## config.mk

```make
export PLATFORM = asap7
export DESIGN_NAME = panda_divider
export DESIGN_NICKNAME = d
export VERILOG_FILES = /design/src/rtl/panda_pkg.sv /design/src/rtl/panda_adder.sv /design/src/rtl/panda_divider.sv
export SDC_FILE = /design/constraint.sdc
export NUM_CORES = 1
export LEC_CHECK = 0
export BUFFER_PORTS_ARGS = -buffer_cell BUFx2_ASAP7_75t_R
export CELL_PAD_IN_SITES_DETAIL_PLACEMENT = 0
export CELL_PAD_IN_SITES_GLOBAL_PLACEMENT = 2
export CORE_ASPECT_RATIO = 2
export CORE_MARGIN = 0.75
export CORE_UTILIZATION = 41
export CORNER = TC
export CTS_CLUSTER_SIZE = 14
export DETAILED_ROUTE_END_ITERATION = 10
export PLACE_DENSITY_LB_ADDON = 0.1
export SLEW_MARGIN = 40
export SYNTH_ARGS = -nofsm -noshare
export SYNTH_HDL_FRONTEND = slang
export SYNTH_SLANG_ARGS = --single-unit
export TNS_END_PERCENT = 50
```

## constraint.sdc

```tcl
# times in ps, capacitances in fF
create_clock -name clk_i -period 730 [get_ports clk_i]
set_input_delay 36.5 -clock clk_i [delete_from_list [all_inputs] [get_ports clk_i]]
set_output_delay 36.5 -clock clk_i [all_outputs]
set_load 1 [all_outputs]
```

## src/rtl/panda_pkg.sv

```systemverilog
// panda_pkg: shared types for the panda execute-stage divider.
//   div_op_e    - RV32M divide/remainder operation select
//   div_state_e - divider control FSM states
// Helper functions classify an operation as signed and/or remainder-producing.
package panda_pkg;

  typedef enum logic [1:0] {
    DIV  = 2'b00,
    DIVU = 2'b01,
    REM  = 2'b10,
    REMU = 2'b11
  } div_op_e;

  typedef enum logic [1:0] {
    IDLE = 2'b00,
    CALC = 2'b01,
    DONE = 2'b10
  } div_state_e;

  function automatic logic op_is_signed(input div_op_e op);
    return (op == DIV) || (op == REM);
  endfunction

  function automatic logic op_is_rem(input div_op_e op);
    return (op == REM) || (op == REMU);
  endfunction

endpackage

```

## src/rtl/panda_adder.sv

```systemverilog
// panda_adder: Width-bit adder/subtractor shared by the ALU and the divider.
//   a_i        - first operand
//   b_i        - second operand
//   subtract_i - 1: sum_o = a_i - b_i, 0: sum_o = a_i + b_i
//   sum_o      - Width-bit result (wraps modulo 2**Width)
module panda_adder #(
  parameter int Width = 33
) (
  input  logic [Width-1:0] a_i,
  input  logic [Width-1:0] b_i,
  input  logic             subtract_i,
  output logic [Width-1:0] sum_o
);

  logic [Width-1:0] b_eff;

  // Subtraction is a + ~b + 1: invert b per bit, feed the +1 as carry-in.
  genvar gi;
  generate
    for (gi = 0; gi < Width; gi++) begin : g_inv
      assign b_eff[gi] = b_i[gi] ^ subtract_i;
    end
  endgenerate

  assign sum_o = a_i + b_eff + {{(Width-1){1'b0}}, subtract_i};

endmodule

```

## src/rtl/panda_divider.sv

```systemverilog
// panda_divider: iterative radix-2 restoring divider for RV32M DIV/DIVU/REM/REMU.
//   clk_i       - clock, rising edge
//   rst_ni      - asynchronous active-low reset
//   valid_i     - request valid; accepted when ready_o=1 and kill_i=0
//   ready_o     - divider idle and able to accept a request
//   op_i        - operation (div_op_e)
//   operand_a_i - dividend, sampled only on the accepting edge
//   operand_b_i - divisor, sampled only on the accepting edge
//   kill_i      - pipeline flush; aborts any operation in flight
//   valid_o     - result valid; held until ready_i
//   ready_i     - consumer accepts the result
//   result_o    - quotient or remainder (registered)
// One bit of quotient is produced per CALC cycle; divide-by-zero and signed
// overflow are resolved at accept time and skip CALC entirely.
module panda_divider import panda_pkg::*; #(
  parameter int Width = 32
) (
  input  logic             clk_i,
  input  logic             rst_ni,
  input  logic             valid_i,
  output logic             ready_o,
  input  div_op_e          op_i,
  input  logic [Width-1:0] operand_a_i,
  input  logic [Width-1:0] operand_b_i,
  input  logic             kill_i,
  output logic             valid_o,
  input  logic             ready_i,
  output logic [Width-1:0] result_o
);

  localparam int CntW = $clog2(Width);
  localparam logic [CntW-1:0]  CntLoad = CntW'(Width - 1);
  localparam logic [Width-1:0] MinVal  = {1'b1, {(Width-1){1'b0}}};

  div_state_e       state_reg, state_next;
  logic [CntW-1:0]  counter_reg;
  div_op_e          op_reg;
  logic             neg_q_reg, neg_r_reg;
  logic [Width-1:0] q_reg;
  // Remainder is kept at Width bits: a stored trial result is always below
  // |b|, so the extra MSB of the Width+1-bit partial remainder is always zero.
  logic [Width-1:0] r_reg;
  logic [Width-1:0] b_reg;
  logic [Width-1:0] result_reg;

  // ---------------- accept-time decode ----------------
  logic             accept;
  logic             a_neg, b_neg;
  logic [Width-1:0] a_abs, b_abs;
  logic             div_zero, overflow;

  assign accept   = (state_reg == IDLE) && valid_i && !kill_i;
  assign a_neg    = op_is_signed(op_i) && operand_a_i[Width-1];
  assign b_neg    = op_is_signed(op_i) && operand_b_i[Width-1];
  assign a_abs    = a_neg ? -operand_a_i : operand_a_i;
  assign b_abs    = b_neg ? -operand_b_i : operand_b_i;
  assign div_zero = (operand_b_i == '0);
  assign overflow = op_is_signed(op_i) && (operand_a_i == MinVal) &&
                    (operand_b_i == '1);

  // ---------------- one restoring step ----------------
  logic [Width:0]   shifted;
  logic [Width:0]   trial;
  logic             take;
  logic [Width-1:0] r_step, q_step;
  logic [Width-1:0] q_fix, r_fix, final_val;

  assign shifted = {r_reg, q_reg[Width-1]};

  panda_adder #(
    .Width (Width + 1)
  ) u_trial_sub (
    .a_i        (shifted),
    .b_i        ({1'b0, b_reg}),
    .subtract_i (1'b1),
    .sum_o      (trial)
  );

  // Non-negative trial means |b| fits: keep the difference, shift in a 1.
  // When it doesn't fit, shifted < |b| < 2**Width so truncation is lossless.
  assign take   = !trial[Width];
  assign r_step = take ? trial[Width-1:0] : shifted[Width-1:0];
  assign q_step = {q_reg[Width-2:0], take};

  assign q_fix     = neg_q_reg ? -q_step : q_step;
  assign r_fix     = neg_r_reg ? -r_step : r_step;
  assign final_val = op_is_rem(op_reg) ? r_fix : q_fix;

  // ---------------- control FSM ----------------
  always_ff @(posedge clk_i or negedge rst_ni) begin
    if (!rst_ni) begin
      state_reg <= IDLE;
    end else begin
      state_reg <= state_next;
    end
  end

  always_comb begin
    state_next = state_reg;
    ready_o    = 1'b0;
    valid_o    = 1'b0;
    case (state_reg)
      IDLE: begin
        ready_o = 1'b1;
        if (accept) begin
          state_next = (div_zero || overflow) ? DONE : CALC;
        end
      end
      CALC: begin
        if (kill_i) begin
          state_next = IDLE;
        end else if (counter_reg == '0) begin
          state_next = DONE;
        end
      end
      DONE: begin
        valid_o = 1'b1;
        if (kill_i || ready_i) begin
          state_next = IDLE;
        end
      end
      default: begin
        state_next = IDLE;
      end
    endcase
  end

  // ---------------- datapath ----------------
  always_ff @(posedge clk_i or negedge rst_ni) begin
    if (!rst_ni) begin
      counter_reg <= '0;
      op_reg      <= DIV;
      neg_q_reg   <= 1'b0;
      neg_r_reg   <= 1'b0;
      q_reg       <= '0;
      r_reg       <= '0;
      b_reg       <= '0;
      result_reg  <= '0;
    end else if (accept) begin
      op_reg      <= op_i;
      neg_q_reg   <= a_neg ^ b_neg;
      neg_r_reg   <= a_neg;
      q_reg       <= a_abs;
      b_reg       <= b_abs;
      r_reg       <= '0;
      counter_reg <= CntLoad;
      // Special cases use the original operands, not the magnitudes.
      if (div_zero) begin
        result_reg <= op_is_rem(op_i) ? operand_a_i : '1;
      end else if (overflow) begin
        result_reg <= op_is_rem(op_i) ? '0 : operand_a_i;
      end
    end else if ((state_reg == CALC) && !kill_i) begin
      q_reg       <= q_step;
      r_reg       <= r_step;
      counter_reg <= counter_reg - CntW'(1);
      if (counter_reg == '0) begin
        result_reg <= final_val;
      end
    end
  end

  assign result_o = result_reg;

endmodule
```

### Word level (Yosys, flattened, before mapping)

Cells that the tools add are included.

| word-level totals | value |
|---|---|
| input bits | 71 |
| flip-flop bits (word level) | 139 |
| word-level logic and storage cells | 110 |

| operators by class | value |
|---|---|
| equal/unequal tests | 12 |
| muxes and demuxes | 27 |
| reductions and logical operators | 22 |
| bitwise logic cells | 33 |
| add/subtract/negate cells | 7 |

Operators with widths:

| operator | number |
|---|---|
| 32-bit 2-to-1 mux | 17 |
| 32-bit negation | 4 |
| 32-bit equality test (second input constant) | 2 |
| 33-bit by 1-bit adder with 33-bit output (second input constant) | 1 |
| 33-bit adder | 1 |
| 32-bit zero test | 1 |
| 1-bit NOT | 32 |
| 2-bit equality test (second input constant) | 5 |
| 2-bit 2-to-1 mux | 5 |
| 5-bit 2-to-1 mux | 2 |
| 1-bit logical AND | 7 |
| 2-bit one-hot mux with 3 select lines | 1 |
| 3-bit AND reduction | 2 |
| 5-bit zero test | 1 |
| 1-bit logical OR | 5 |
| 5-bit by 1-bit subtractor with 5-bit output (second input constant) | 1 |
| 2-bit zero test | 2 |
| 2-bit != test (second input constant) | 2 |
| 2-bit nonzero test | 2 |
| 3-bit by 1-bit != test with 1-bit output (second input constant) | 1 |
| 3-bit != test (second input constant) | 1 |
| 2-bit by 1-bit equality test with 1-bit output (second input constant) | 1 |
| 1-bit zero test | 2 |
| 1-bit 2-to-1 mux | 2 |
| 1-bit XOR | 1 |

### Logic depth before layout (Yosys ltp)

Gate-level depths: netlist of the first run.

| depth | value |
|---|---|
| word-level depth | 10 |
| gate-level depth with buffers | 20 |

### Cells and area by module

A second synthesis of the first run with hierarchy kept.

| second synthesis, totals | value |
|---|---|
| cells, all modules | 1,777 |
| area, all modules | 219.735 um^2 |

By module, submodules not included:

| module | area each (um^2) | cells each | times used |
|---|---|---|---|
| panda_divider | 161.386 | 1,240 | 1 |
| panda_adder | 58.349 | 537 | 1 |

### Least setup slack after synthesis of the first run

OpenSTA, ideal clock, no wires.

| timing | value |
|---|---|
| kind | reg2reg |
| start | reg b_reg[0] |
| end | reg result_reg[25] (netlist: result_o[25]) |
| path buffers | 3 |
| stages on the path, launching flop included | 20 |
| library setup time | 28.0 ps |
| path slack | 68.8 ps |
| required time | 702.0 ps |
| arrival | 633.2 ps |
| clock period less this slack | 661.2 ps |
| cells stage by stage | DFFASRHQNx1 > INVx1 > AND2x2 > FAx1 > MAJx2 > MAJx2 > AO21x1 > AO221x1 > BUFx2 > AOI211x1 > BUFx2 > BUFx2 > AND3x1 > OR4x1 > AND4x1 > AND5x1 > AND5x1 > OA211x2 > AOI21x1 > NAND3x1 |

| on the way | value |
|---|---|
| longest elaborated chain between the ends | 10 |

Ends and longest elaborated chain:

| item | RTL line | RTL |
|---|---|---|
| from (decl) | panda_divider.sv:43 | `logic [Width-1:0] b_reg;` |
| from (signal assigned) | panda_divider.sv:144 | `b_reg <= b_abs;` |
| 1-bit NOT (no source line) * | n/a |  |
| 33-bit adder * | panda_adder.sv:25 | `assign sum_o = a_i + b_eff + {{(Width-1){1'b0}}, subtract_i};` |
| 33-bit by 1-bit adder with 33-bit output * | panda_adder.sv:25 |  |
| 32-bit 2-to-1 mux / 1-bit zero test (equally long branches) | panda_divider.sv:82, panda_divider.sv:81 |  |
| 32-bit negation, on equally long branches | panda_divider.sv:86, panda_divider.sv:85 |  |
| 32-bit 2-to-1 mux, on equally long branches | panda_divider.sv:86, panda_divider.sv:85 |  |
| 32-bit 2-to-1 mux * | panda_divider.sv:87 | `assign final_val = op_is_rem(op_reg) ? r_fix : q_fix;` |
| 32-bit 2-to-1 mux * | panda_divider.sv:157 | `if (counter_reg == '0) begin` |
| 32-bit 2-to-1 mux * | panda_divider.sv:153 | `end else if ((state_reg == CALC) && !kill_i) begin` |
| 32-bit 2-to-1 mux * | panda_divider.sv:139 | `end else if (accept) begin` |
| to (signal assigned) | panda_divider.sv:149 | `result_reg <= op_is_rem(op_i) ? operand_a_i : '1;` |
| to (signal assigned) | panda_divider.sv:151 | `result_reg <= op_is_rem(op_i) ? '0 : operand_a_i;` |
| to (signal assigned) | panda_divider.sv:158 | `result_reg <= final_val;` |
| to (decl) | panda_divider.sv:44 | `logic [Width-1:0] result_reg;` |

Mark *: on every way between the ends. The rest lies on a longest branch, timed or not. The select of a mux whose other input is x is not followed.
A chain may end at the register's enable or synchronous reset.

### Worst setup path in the final report of the first run

Same ends and word-level chain as after synthesis.

==> results of run 1 <==
[Yosys cell counts, drive strengths merged (8+ instances only)]
cell type / n / share of area
AND2: 118 / 0.051
AND3: 82 / 0.036
AND4: 34 / 0.017
AND5: 19 / 0.011
AO21: 139 / 0.061
AO22: 17 / 0.011
AO221: 9 / 0.0065
AO31: 11 / 0.013
AO32: 8 / 0.0046
AOI21: 20 / 0.012
AOI211: 8 / 0.0070
BUF: 91 / 0.033
DFFASRHQN: 138 / 0.26
INV: 113 / 0.025
MAJ: 8 / 0.0052
NAND2: 125 / 0.055
NOR2: 21 / 0.0091
OA21: 128 / 0.065
OA211: 71 / 0.041
OAI21: 28 / 0.016
OAI22: 35 / 0.025
OR2: 43 / 0.019
OR3: 57 / 0.025
OR4: 24 / 0.012
OR5: 9 / 0.0052
XNOR2: 129 / 0.10
XOR2: 56 / 0.045
[stage by stage]
| step | setup slack, ps | hold WS, ps | cells |
|---|---|---|---|
| after floorplan | 68.8 | 15.3 | 1708 |
| after global placement | 40.9 | 58.0 | 1976 |
| after detailed placement | 38.8 | 57.5 | 1983 |
| after CTS | 38.2 | 0.129 | 2031 |
| after global routing | 16.0 | 1.04 | 2035 |
| final | 35.0 | 4.98 | 2035 |
[cells by family after synthesis]
family / count (synthesis) / synth area share
simple gates: 539 / 0.246
xor+xnor: 185 / 0.148
fa+ha+maj: 9 / 0.00624
buf+inv: 204 / 0.0577
compound gates: 495 / 0.282
flops: 138 / 0.260
other cells: 1 / 0.000218
[how the worst min path moves through the flow]
stage	startpoint	to	slack, ps	cells past startpoint
6_report	op_i[1]	op_reg[1]	5	3
5_1_grt	op_i[1]	op_reg[1]	1	3
4_1_cts	operand_b_i[15]	b_reg[15]	0.1	3
3_5_place_dp	result_o[5]	result_o[5]	57	1
3_3_place_gp	result_o[5]	result_o[5]	58	1
2_1_floorplan	rst_ni	b_reg[0]	15	0
[per-layer routing]
layer  up-vias  GRT usage
M7           -          0
M6           0          0
M5           0     0.0355
M4          83     0.0136
M3         772      0.304
M2        9153      0.227
M1        5876          -
[cell type report]
| type | instances | area share |
|---|---|---|
| tie | 138 | 0.0265 |
| inverter | 113 | 0.0217 |
| tap | 230 | 0.0294 |
| clock buffer | 28 | 0.0304 |
| sequential | 138 | 0.229 |
| timing repair buffer | 157 | 0.0612 |
| clock inverter | 3 | 0.00121 |
| multi-input combinational | 1228 | 0.600 |
[worst min-delay path: stages]
cell and delay (ps):
BUFx2_ASAP7_75t_R 15, BUFx2_ASAP7_75t_R 24, AO21x1_ASAP7_75t_R 23
[repair_timing]
action                    in CTS  in global routing
hold buffers                  17                  0
hold endpoints to repair      65                  0
gates resized for setup        0                  0
[power breakdown]
group	total (µW)	switching (µW)	internal, µW	leakage [µW]
clock	305	107	198	0.0110
sequential	501	141	360	0.0238
combinational	1820	878	940	0.151
total	2620	1130	1500	0.185
==> results.txt, run 1 <==
- The run finished with clean final reports.
- Slew of the pin with the lowest slew margin: 160 ps
* Start point of the critical path: b_reg[0]
* Crit share post-route: 0.952
* Sequential cell area fraction in the yosys report: 0.260
- Reg-to-reg endpoint: result_o[25]
* Most frequent cells in the layout: AO21x1_ASAP7_75t_R (139), DFFASRHQNx1_ASAP7_75t_R (138), TIEHIx1_ASAP7_75t_R (138)
- Counting every sink on the clock net gives 138.
* Flop-to-flop setup slack: 35 ps
- Along the worst path, the maximum fanout reaches 18.
- CP top delay family: simple AND/OR/NAND/NOR gates
* Global-route wire length before repair: 8390 µm
* Vias in the first global route: 14300
- The worst register-to-register path begins at b_reg[0].
- CP endpoint: result_o[25]
* Die boundary height: 32.8 µm
- The average instance in the mapped netlist occupies 0.128 µm².
- Slew headroom: 0.499
* Port Buffers: 104
* Count of cell instances traversed by the critical path: 17
- At the later pin of the worst-skew pair, clock insertion delay measures 82 ps.
- Final routed wirelength across all metal layers: 5720 µm
* Total Neg Setup Slack: 0 ps
- The worst setup path is launched from a register.
- Setup Buffers After CTS: 0
- M3 layer wire length in the routed design: 3400 µm
* Yosys warns: 1
- Area taken by multi-input logic gates: 137 µm²
* Distinct cells, synth: 41
- The worst register-to-register path has a depth of 17.
- In this run, CTS created clock tree buffers numbering 17.
- The slowest stage of the critical path belongs to the cell AND5x1_ASAP7_75t_R.
- Post-layout power: 2620 µW
* Growth of design area from synthesis to finish: 13.5%
- Total global-route track usage: 0.122
- H-tree lvl count: 4
* Post-Synthesis Cells: 1571
- Dividing the detail-routed wire length by the instance count gives 2.81 µm.
- Reported max-cap violation count: 0
* Proportion of register bits with asynchronous set or reset after synthesis: 1.00
- Pin count of the biggest net entering global routing: 123
- Clock tree root buffer cell: BUFx8_ASAP7_75t_R
- Worst vdd ir: 0.00378 V
- Final clock skew: 7.44 ps
- Of the cells placed in the final design, the portion with a size suffix greater than 1 is 0.425.
- Routability-driven placement finished with a final weighted congestion of 0.602.
- Worst path max stage delay: 72 ps
- The floorplan step defined a core boundary enclosing 485 µm².
* Chip width: 17.2 µm
- Final count of hold timing violations: 0
* Number of search-and-repair iterations in the first detailed-routing pass: 4
- Residual overflow from global routing: 0
- Critical setup path kind: reg -> reg
* Row cnt: 115
* Number of routed nets with antenna violations: 0
- After filler insertion, the fill cell instance count of the layout stands at 2725.
* Seq. cell area: 52.3 µm²
- Final core occ: 0.471
* Non-Filler Cell Area, Final: 228 µm²
- For this run, the leading register cell type out of synthesis is DFFASRHQNx1_ASAP7_75t_R.
- The critical path goes through INVx1 > AND2x2 > FAx1 > MAJx2 > MAJx2 > AO21x1 > AO221x1 > BUFx3 > AO211x2 > AND3x1 > OR4x1 > AND4x1 > AND5x1 > AND5x1 > OA211x2 > AOI21x1 > NAND3x1.
- STA classifies the critical path endpoint as a register.
- Summing over every cut layer, the via total after detailed routing is 15900.
* Via density per instance: 7.81
* Die area: 563 µm²
* Total power divided by cell area: 11500 nW/µm²
- Post-detailed-placement half-perimeter wirelength: 4470 µm
- At the worst endpoint, the required time is 788 ps.
- Area after DPL: 218 µm²
- Final number of max-transition violations: 0
- Setup violations remaining at the end of the flow were counted as 0.
* CTS clock-pin slew for the worst setup and hold paths: 14 ps
* CTS tree: done
- After detailed routing, the wire length on M2 is 1860 µm.
- The detailed router finished its first iteration with 315 violations.
- I/O pin count: 105
- STA puts the critical path data arrival time at 753 ps.
* Worst hold-check path type: in -> reg
* Crit path buf inv count: 2
- In the routed design, unresolved DRC markers number 0.
- Synthesis-stage register bit count: 138
- Starting density of the core: 0.415
- Number of diodes: 0
* Synthesized cell area: 201 µm²
* M4 wire length: 281 µm
* Final critical delay including setup and external delays: 695 ps
- Routed signal wires occupy layers up through M5.
- Final nets: 1865
- Static power due to leakage: 0.185 µW
- Setup repair after global routing left no endpoint under its margin.
* Highest clock rate: 1440 MHz
- The library cell used most frequently in the layout, excluding fill and tap cells, is AO21x1_ASAP7_75t_R.
- Worst-case clock buffer depth: 2
No activity file was read; power rests on OpenSTA's default activity.
==> inputs of run 2 (changes only) <==
--- a/config.mk
+++ b/config.mk
@@ -14,7 +14,7 @@
 export CORNER = TC
 export CTS_CLUSTER_SIZE = 14
 export DETAILED_ROUTE_END_ITERATION = 10
-export PLACE_DENSITY_LB_ADDON = 0.1
+export PLACE_DENSITY = 0.87
 export SLEW_MARGIN = 40
 export SYNTH_ARGS = -nofsm -noshare
 export SYNTH_HDL_FRONTEND = slang
==> run 2 against run 1 <==
Net effect:
- design area up 0.43%
- clock power barely moved
- combinational power barely moved
- sequential share of layout area is 0.098 points lower
- flip-flop and latch count is the same
- setup slack got worse by 5.3 ps
- cell count rose by 1.0%
- sequential power about the same
- critical path type unchanged
==> results.txt, run 2 (synthesized netlist as in run 1, its figures left out) <==
* Status: finished, final reports clean
* Setup Buffers After CTS: 0 (unchanged)
- The startpoint identified for the worst hold timing path is operand_b_i[21].
- In this design, the largest share of critical-path delay is due to simple AND/OR/NAND/NOR gates.
- Die area: 563 µm² (unchanged)
- Port Buffers: 104 (unchanged)
- # setup viols final: 0 (unchanged)
- Static power due to leakage: 0.185 µW (-0.12%)
- The clock share of power came to 0.117 (about the same).
- The number of sinks driven by the clock tree was 138 (unchanged).
* Worst Setup Slack post-DPL: 33.8 ps (-5.04 ps)
- Row cnt: 115 (unchanged)
- The total global routing overflow is 0 (unchanged).
- The pin count of the biggest net entering global routing is 71 (-42%).
- Logic gate share of total power: 0.691 (-0.002)
* RR Startpoint: b_reg[0]
* Number of design rule violations left after detail routing: 0 (unchanged)
* Wirelength per Cell: 2.64 µm (-6.1%)
- Clock tree root buffer cell: BUFx8_ASAP7_75t_R
- The switching part of the total power came to 0.427 (-0.00142).
- The number of hold-slack violations in the final timing report was 0 (unchanged).
- Reported max-cap violation count: 0 (unchanged)
* Most frequent cells in the layout: BUFx2_ASAP7_75t_R (143), AO21x1_ASAP7_75t_R (139), DFFASRHQNx1_ASAP7_75t_R (138), TIEHIx1_ASAP7_75t_R (138), XNOR2x2_ASAP7_75t_R (129)
- Slew of the pin with the lowest slew margin: 178 ps (+17.1 ps)
* Total global-route track usage: 0.116 (-0.00578)
* CP max stage cell: AND5x1_ASAP7_75t_R
- Worst setup margin: 29.7 ps (-5.31 ps)
- The total of fill cells in the finished design came to 2649 (-2.8%).
- Setup repair after global routing left no endpoint under its margin.
- The worst slew margin relative to its limit came to 0.445 (-0.0534).
* Leading cell type in the layout, fill and taps excluded: BUFx2_ASAP7_75t_R
- Total power divided by cell area: 11400 nW/µm² (-0.77%)
- Highest clock rate: 1430 MHz (-0.76%)
- The count of antenna-violating nets left after detailed routing came to 0 (unchanged).
- Internal Power: 1500 µW (about the same)
- Worst path max stage delay: 72 ps (about the same)
- The number of nets in the final layout is 1885 (+1.1%).
- The initial DRC count was 368 (+17%).
- Reg-to-reg endpoint: result_o[25]
- Crit share post-route: 0.959 (+0.00727)
- The combined buffer and inverter count along the critical path is 2 (unchanged).
- Total Neg Setup Slack: 0 ps (unchanged)
- The initial core utilization came to 0.415 (unchanged).
* Via density per instance: 7.70 (-1.4%)
* Final hold slack: 4.11 ps (-0.877 ps)
- Worst-path maximum fanout: 18 (unchanged)
* Area taken by multi-input logic gates: 137 µm² (unchanged)
* Worst vdd ir: 0.00405 V (+6.9%)
- Final clock skew: 12.3 ps (+4.84 ps)
- The number of global-route vias before repair came to 14700 (+2.8%).
* Worst endpoint required time: 790 ps (+2 ps)
* Arrival time of the worst setup path: 760 ps (+7 ps)
* M4 wire length: 282 µm (+0.36%)
- The worst setup path is of the reg -> reg kind.
* Type of element launching the critical path: register
- Fraction of layout cells with a size suffix above 1: 0.432 (+0.00661)
- M3 layer wire length in the routed design: 3140 µm (-7.5%)
- Seq. cell area: 52.3 µm² (unchanged)
- The cell depth of the worst hold path is 3 (unchanged).
- The critical path goes through INVx1 > AND2x2 > FAx1 > MAJx2 > MAJx2 > AO21x1 > AO221x1 > BUFx3 > AO211x2 > AND3x1 > OR4x1 > AND4x1 > AND5x1 > AND5x1 > OA211x2 > AOI21x1 > NAND3x1.
- Chip width: 17.2 µm (unchanged)
- Final critical delay including setup and external delays: 700 ps (+5.31 ps)
- The via count of the routed design came to 15800 (-0.36%).
* Worst hold-check path type: in -> reg
- Placer Congestion: 0.633 (+5.2%)
- Growth of design area from synthesis to finish: 14.0%
- Worst-Skew Late Latency: 86 ps (+4 ps)
* Final number of max-transition violations: 0 (unchanged)
- Worst-case clock buffer depth: 2 (unchanged)
- STA classifies the critical path endpoint as a register.
- The clock transition at the registers of the reported paths was 13 ps (about the same).
- The first-pass GRT wire length came to 8170 µm (-2.6%).
* Die boundary height: 32.8 µm (unchanged)
- Switching power total: 1120 µW (-0.67%)
* H-tree lvl count: 4 (unchanged)
- Final routed wirelength across all metal layers: 5430 µm (-5.2%)
* Flop-to-flop setup slack: 30 ps (-5 ps)
- The total clock buffers created by CTS was 17 (unchanged).
- TritonCTS built the clock tree.
- Sequential fraction of design power: 0.192 (about the same)
- The depth of the most critical reg-to-reg path came to 17 (unchanged).
- Number of search-and-repair iterations in the first detailed-routing pass: 4 (unchanged)
- Endpoint of the worst hold path: b_reg[21]
* Length of routed wiring on M2: 1780 µm (-4.2%)
- Floorplan Core Area: 485 µm² (unchanged)
- The I/O pin count came to 105 (unchanged).
- The post-detailed-placement half-perimeter wirelength came to 4280 µm (-4.3%).
- The number of inserted diodes came to 0 (unchanged).
run 2: how the worst max path moves through the flow:
stage,from,to,cells after the start,slack [ps]
2_1_floorplan,b_reg[0],result_o[25],19,69
3_3_place_gp,b_reg[0],result_o[25],17,43
3_5_place_dp,b_reg[0],result_o[25],17,34
4_1_cts,b_reg[0],result_o[25],17,28
5_1_grt,b_reg[0],result_o[25],17,12
6_report,b_reg[0],result_o[25],17,30
run 2: final cells by class:
class | count | area share
Multi-Input combinational cell | 1228 | 0.598
Tie cell | 138 | 0.0263
Tap cell | 230 | 0.0293
Timing Repair Buffer | 177 | 0.0648
Inverter | 113 | 0.0216
Clock buffer | 29 | 0.0307
Clock inverter | 3 | 0.00108
Sequential cell | 138 | 0.228
run 2: routing by layer:
metal | part of all wire | up-vias | track usage
M7 | 0 | - | 0
M4 | 0.052 | 114 | 0.0153
M3 | 0.58 | 783 | 0.281
M1 | - | 5917 | -
M5 | 0.041 | 0 | 0.0409
M6 | 0 | 0 | 0
M2 | 0.33 | 9013 | 0.218
run 2: per-stage QoR:
stage | cell area, µm² | cells | utilization | power [µW]
2_1_floorplan | 207 | 1708 | - | 2040
3_3_place_gp | 218 | 1979 | 0.449 | 2280
3_5_place_dp | 219 | 1985 | 0.451 | 2290
4_1_cts | 229 | 2051 | 0.472 | 2610
5_1_grt | 229 | 2056 | 0.473 | 2700
6_report | 229 | 2056 | 0.473 | 2620
run 2: timing repair:
action / in CTS / in global routing
endpoints found under the hold margin: 63 / 1
gates resized for setup: 0 / 0
hold buffers: 34 / 1
run 2: tightest hold or removal path, delay by kind of cell:
kind | cells | cell delay, ps
AO/OA/AOI/OAI | 1 | 22
buffers and inverters | 1 | 18
XOR/XNOR | 1 | 26
run 2: power groups by stage:
stage | registers [µW] | clock network (µW) | logic, µW
3_5_place_dp | 504 | 0 | 1790
3_3_place_gp | 504 | 0 | 1770
4_1_cts | 501 | 309 | 1800
6_report | 502 | 307 | 1810
2_1_floorplan | 465 | 0 | 1580
5_1_grt | 511 | 316 | 1880
